==> config.mk <==
export PLATFORM = asap7
export DESIGN_NAME = irq_pend_latch
export DESIGN_NICKNAME = d
export VERILOG_FILES = /design/src/rtl/irq_pend_latch.sv
export SDC_FILE = /design/constraint.sdc
export NUM_CORES = 1
export LEC_CHECK = 0
export ABC_AREA = 0
export BUFFER_PORTS_ARGS = -buffer_cell BUFx2_ASAP7_75t_R
export CAP_MARGIN = 20
export CELL_PAD_IN_SITES_DETAIL_PLACEMENT = 1
export CELL_PAD_IN_SITES_GLOBAL_PLACEMENT = 2
export CORE_MARGIN = 1
export CORE_UTILIZATION = 37
export CORNER = BC
export CTS_CLUSTER_DIAMETER = 25
export DETAILED_ROUTE_END_ITERATION = 10
export GPL_TIMING_DRIVEN = 0
export PLACE_DENSITY = 0.84
export SETUP_SLACK_MARGIN = 5.0
export SYNTH_ARGS = -nofsm -noshare
export SYNTH_HDL_FRONTEND = slang
export SYNTH_SLANG_ARGS = --single-unit
==> constraint.sdc <==
# times in ps, capacitances in fF
create_clock -name clk -period 180 [get_ports clk]
set_input_delay 36 -clock clk [delete_from_list [all_inputs] [get_ports clk]]
set_output_delay 36 -clock clk [all_outputs]
set_load 2 [all_outputs]
==> src/rtl/irq_pend_latch.sv <==
`timescale 1ns/1ps
// irq_pend_latch: synchronises N asynchronous request lines, latches each
// rising edge into a sticky pending bit and presents the masked vector to a
// downstream priority encoder, which acknowledges one bit per strobe.
//
// Ports:
//   clk       system clock, all flops rising-edge
//   rst_n     asynchronous active-low reset
//   req_in    [N]  asynchronous request lines (event = rising edge)
//   mask      [N]  1 hides a bit from pend_out/irq (it still latches)
//   ack            acknowledge strobe, level-sampled
//   ack_code  [CW] index of the bit to clear (encoder code output)
//   pend_out  [N]  pending & ~mask (encoder input)
//   irq            OR of pend_out
//   lost_cnt  [8]  saturating dropped-event count  (IRQ_LOST_CNT_EN only)
//   lost_clr       synchronous clear of lost_cnt    (IRQ_LOST_CNT_EN only)
//
// Build option: define IRQ_LOST_CNT_EN to add the lost-event counter.

module irq_pend_latch #(
    parameter int N           = 8,
    parameter int SYNC_STAGES = 2,
    parameter int CW          = $clog2(N)
) (
    input  logic          clk,
    input  logic          rst_n,
    input  logic [N-1:0]  req_in,
    input  logic [N-1:0]  mask,
    input  logic          ack,
    input  logic [CW-1:0] ack_code,
    output logic [N-1:0]  pend_out,
`ifdef IRQ_LOST_CNT_EN
    output logic [7:0]    lost_cnt,
    input  logic          lost_clr,
`endif
    output logic          irq
);

    // Synchroniser chain, one N-wide vector per stage.
    logic [N-1:0] sync_q [SYNC_STAGES];
    logic [N-1:0] sync_last;
    logic [N-1:0] prev_q;
    logic [N-1:0] rise;
    logic [N-1:0] clr;
    logic [N-1:0] pending_q;
    logic [N-1:0] pending_d;

    always_ff @(posedge clk or negedge rst_n) begin
        if (!rst_n) begin
            for (int s = 0; s < SYNC_STAGES; s++) begin
                sync_q[s] <= '0;
            end
        end else begin
            sync_q[0] <= req_in;
            for (int s = 1; s < SYNC_STAGES; s++) begin
                sync_q[s] <= sync_q[s-1];
            end
        end
    end

    assign sync_last = sync_q[SYNC_STAGES-1];

    // History flop starts at 0, so a line held high through reset
    // release yields exactly one event.
    always_ff @(posedge clk or negedge rst_n) begin
        if (!rst_n) begin
            prev_q <= '0;
        end else begin
            prev_q <= sync_last;
        end
    end

    assign rise = sync_last & ~prev_q;

    // One-hot clear decode; codes >= N match no bit and are ignored.
    always_comb begin
        clr = '0;
        for (int i = 0; i < N; i++) begin
            clr[i] = ack && (ack_code == CW'(i));
        end
    end

    // Set wins over clear so an event arriving with its own ack survives.
    assign pending_d = rise | (pending_q & ~clr);

    always_ff @(posedge clk or negedge rst_n) begin
        if (!rst_n) begin
            pending_q <= '0;
        end else begin
            pending_q <= pending_d;
        end
    end

    assign pend_out = pending_q & ~mask;
    assign irq      = |pend_out;

`ifdef IRQ_LOST_CNT_EN
    // An event is lost when it merges into a bit that stays pending.
    logic       lost_any;
    logic [7:0] lost_q;

    assign lost_any = |(rise & pending_q & ~clr);

    always_ff @(posedge clk or negedge rst_n) begin
        if (!rst_n) begin
            lost_q <= 8'd0;
        end else if (lost_clr) begin
            lost_q <= 8'd0;
        end else if (lost_any && (lost_q != 8'hFF)) begin
            lost_q <= lost_q + 8'd1;
        end
    end

    assign lost_cnt = lost_q;
`endif

endmodule

# --- Yosys cells after proc, flatten, opt, wreduce, memory -nomap -nowiden ---
# Cells that the tools add are included.
totals:
  regBits: 32
  output_inout_bits: 9
  inputBits: 22
classes:
  n_eq_ne: 7
  n_bitwise: 7
  n_reduce_logical: 10
op_table:
  columns: ["cell", "n"]
  rows:
  - ["8-bit bitwise AND", 3]
  - ["8-bit NOT", 3]
  - ["3-bit equality test (second input constant)", 4]
  - ["1-bit logical AND", 8]
  - ["8-bit OR", 1]
  - ["8-bit OR reduction", 1]
  - ["3-bit by 2-bit equality test with 1-bit output (second input constant)", 2]
  - ["3-bit by 1-bit equality test with 1-bit output (second input constant)", 1]
  - ["3-bit zero test", 1]

# --- Depth between registers and ports, before layout ---
depth:
  word_depth: 5
  ltp_mapped: 3
  ltp_nobuf: 3

# --- Worst setup path after synthesis ---
# No wires, ideal clock.
synth_path:
  path_kind: "flip-flop to output port"
  start: "reg pending_q[5]"
  end: "out irq"
  slack_ps: 19.8
  path_stages_with_launch: 4
  arrival_ps: 124.2
  path_buffers: 0
  required_ps: 144.0
  path_cell_list: "DFFASRHQNx1 > NOR2x2 > OR4x1 > OR5x1"
synth_between:
  elab_chain_len: 2
synth_lines:
  columns: ["item", "line", "text"]
  rows:
  - ["from (decl)", "45", "logic [N-1:0] pending_q;"]
  - ["from (signal assigned)", "90", "pending_q <= pending_d;"]
  - ["8-bit bitwise AND", "94", "assign pend_out = pending_q & ~mask;"]
  - ["named net pend_out[5]", "31", "output logic [N-1:0] pend_out,"]
  - ["8-bit OR reduction", "95", "assign irq = |pend_out;"]
  - ["to (decl)", "36", "output logic irq"]
# The timed path passes the listed nets, and every way through them passes these cells.

# --- Worst setup path in the final report ---
layout_path:
  start: "reg pending_q[0]"
  end: "out irq"
layout_between:
  elab_chain_len: 2
layout_lines:
  columns: ["item", "line"]
  rows:
  - ["8-bit bitwise AND", "94"]
  - ["8-bit OR reduction", "95"]
# No other way between the ends.

==> impl_metrics.py <==
metrics = {
    "floorplanning": {
        "rows": 24,
        "io_pins": 31,
        "coreArea_um2": 43.0,
        "die_h_um": 8.68,
        "die_w_um": 8.68,
        "dieArea_um2": 75.4,
        "initial_core_util_pct": 38.4,
    },
    "final_layout": {
        "diodes": 0,
        "drive_above_1_share_pct": 32.5,
        "seq_area_um2": 12.1,
        "final_common_cell": "BUFx2",
        "syn_to_final_growth_pct": 40.3,
        "layout_common_cells": "BUFx2 (44), DFFASRHQNx1 (32), TIEHIx1 (32)",
        "utilization_pct": 53.9,
        "final_nets": 190,
        "multi_input_area_um2": 3.22,
        "n_fill_cell": 310,
    },
    "job": {
        "drv_cap": 0,
    },
    "drt": {
        "drtIter0Drc": 3,
        "wl_m3_um": 140,
        "ant_nets": 0,
        "remaining_drc_errors": 0,
        "vias_per_cell": 4.68,
        "wl_m2_um": 106,
        "wl_per_cell_um": 1.33,
        "wl_m4_um": 24,
        "num_vias": 1015,
        "wirelength_um": 288,
        "drtPass1Iterations": 2,
    },
    "logic_synthesis": {
        "synth_area_leaders": "DFFASRHQNx1 (73%), INVx1 (6.9%), OAI22x1 (6.2%)",
        "yosys_warnings": 1,
        "synth_top_cell_area_share_pct": 73.4,
        "syn_area_um2": 16.5,
        "ys_seq_area_share_pct": 73.4,
        "syn_area_per_cell_um2": 0.190,
        "synth_area_leader_cell": "DFFASRHQNx1",
        "synth.distinct_cells": 11,
        "ys_ff_latch": 32,
        "syn-instance-count": 87,
    },
    "sta": {
        "final-setup-viol-count": 1,
        "hold_viol": 0,
        "setup_tns_ps": -25.1,
        "relSlewSlack_pct": 68.8,
        "min_period_ps": 205,
        "worst_slew_pin_slew_ps": 99.8,
        "fin_worst_skew_ps": 2.60,
        "drv_slew": 0,
        "grt_setup_unrepaired": "yes",
        "fmax_mhz": 4880,
        "fin_hold_ws_ps": 7.87,
        "period_share_pct": 114,
        "finalWorstSetupSlack_ps": -25.1,
    },
    "worst_setup_path": {
        "cp.required_ps": 144,
        "crit_fanout": 2,
        "r2r_start": "pending_q[0]",
        "worstPathArrival_ps": 169,
        "crit_type": "reg2out",
        "rrSetupSlack_ps": 76,
        "worstSetupStartpointType": "flip-flop",
        "worstSetupEndpointType": "output pin",
        "r2r-end": "pending_q[0]",
        "worst-r2r-cell-count": 3,
    },
    "cts": {
        "cts_max_level": 2,
        "cts_num_sinks": 32,
        "cts-root-buf": "BUFx2",
        "clock_latency_ps": 36,
        "cts.path.max_buffers": 2,
        "path_clk_slew_ps": 21,
        "cts_tree": "built",
        "numCtsBuffers": 5,
    },
    "power": {
        "fin_total_pwr_w": 0.000476,
        "p_per_area_nw_per_um2": 20500,
        "ir_drop_uv": 3390,
        "p_leak_nw": 9.44,
    },
    "worst_hold_path": {
        "hold_path.class": "in2reg",
        "whs_path_depth": 2,
        "hold_path_end": "sync_q[9]",
        "hp-start": "req_in[1]",
    },
    "outcome": {
        "violations": "negative setup slack",
        "status": "complete, but fails checks",
    },
    "placement": {
        "portBuffers": 30,
        "dpl.hpwl_um": 216,
        "gp_congestion": 0.487,
        "dp_slack_ps": 5.25,
    },
    "global_route": {
        "grt_usage_pct": 5.14,
        "grt_max_degree": 33,
        "first_global_vias": 1051,
        "grt_first_pass_wirelength_um": 483,
        "gr-total-overflow": 0,
    },
}
sequential cells by signal, indices dropped and copies added (netlist names):
name       flops
pending_q      8
sync_last      8
sync_q         8
prev_q         8
how the worst max path moves through the flow:
stage            startpoint   to  slack [ps]
5_1_grt        pending_q[0]  irq         -31
3_5_place_dp   pending_q[5]  irq           5
3_3_place_gp   pending_q[5]  irq           6
2_1_floorplan  pending_q[5]  irq          20
4_1_cts        pending_q[5]  irq         -26
6_report       pending_q[0]  irq         -25
stage by stage:
| stage | instances | instance area (um^2) |
|---|---|---|
| floorplan | 118 | 17.9 |
| global placement | 196 | 21.5 |
| detailed placement | 196 | 21.5 |
| CTS | 216 | 23.1 |
| global route | 217 | 23.2 |
| finish | 217 | 23.2 |
final cells by class:
type,instances,share of cell area [%]
sequential,32,52.3
multi-input combinational,28,13.9
timing repair buffer,43,13.9
tap,48,6.03
tie,32,6.03
inverter,26,4.90
clock buffer,8,2.95
critical path, stage by stage (launching register included):
cell         delay, ps
DFFASRHQNx1         52
NOR2x2              10
OR4x1               29
OR5x1               27
BUFx3               15
logic make-up after synthesis:
group,after synthesis,synth area share [%]
buffers and inverters,26,6.88
other,1,0.265
AOI/OAI and AO/OA,8,6.70
DFF,32,73.4
and+or+nand+nor,20,12.8
synthesized netlist by cell type:
library cell   n
AND3x1         2
AND4x1         6
AO21x1         1
DFFASRHQNx1   32
INVx1         26
NOR2x1         6
NOR2x2         4
OAI22x1        7
OR4x1          1
OR5x1          1
TIEHIx1        1
routing by layer:
metal  part of all wire (%)  up-vias  global-route usage (%)
M1                        -      397                       -
M2                       37      549                    9.78
M3                       49       51                    10.3
M4                      8.3       18                    2.81
M5                      5.6        0                    2.38
M6                        0        0                       0
M7                        0        -                       0
power breakdown:
group | internal [W] | switching (W)
combinational | 0.0000313 | 0.0000369
clock | 0.0000763 | 0.0000857
sequential | 0.000235 | 0.0000111
total | 0.000342 | 0.000134
what timing repair did:
item	in CTS	in global routing
setup buffers	4	1
endpoints found under the setup margin	1	1
gates resized for setup	1	0
hold endpoints to repair	8	0
hold buffers	8	0
pin swaps	3	0
No activity file was read; power rests on OpenSTA's default activity.
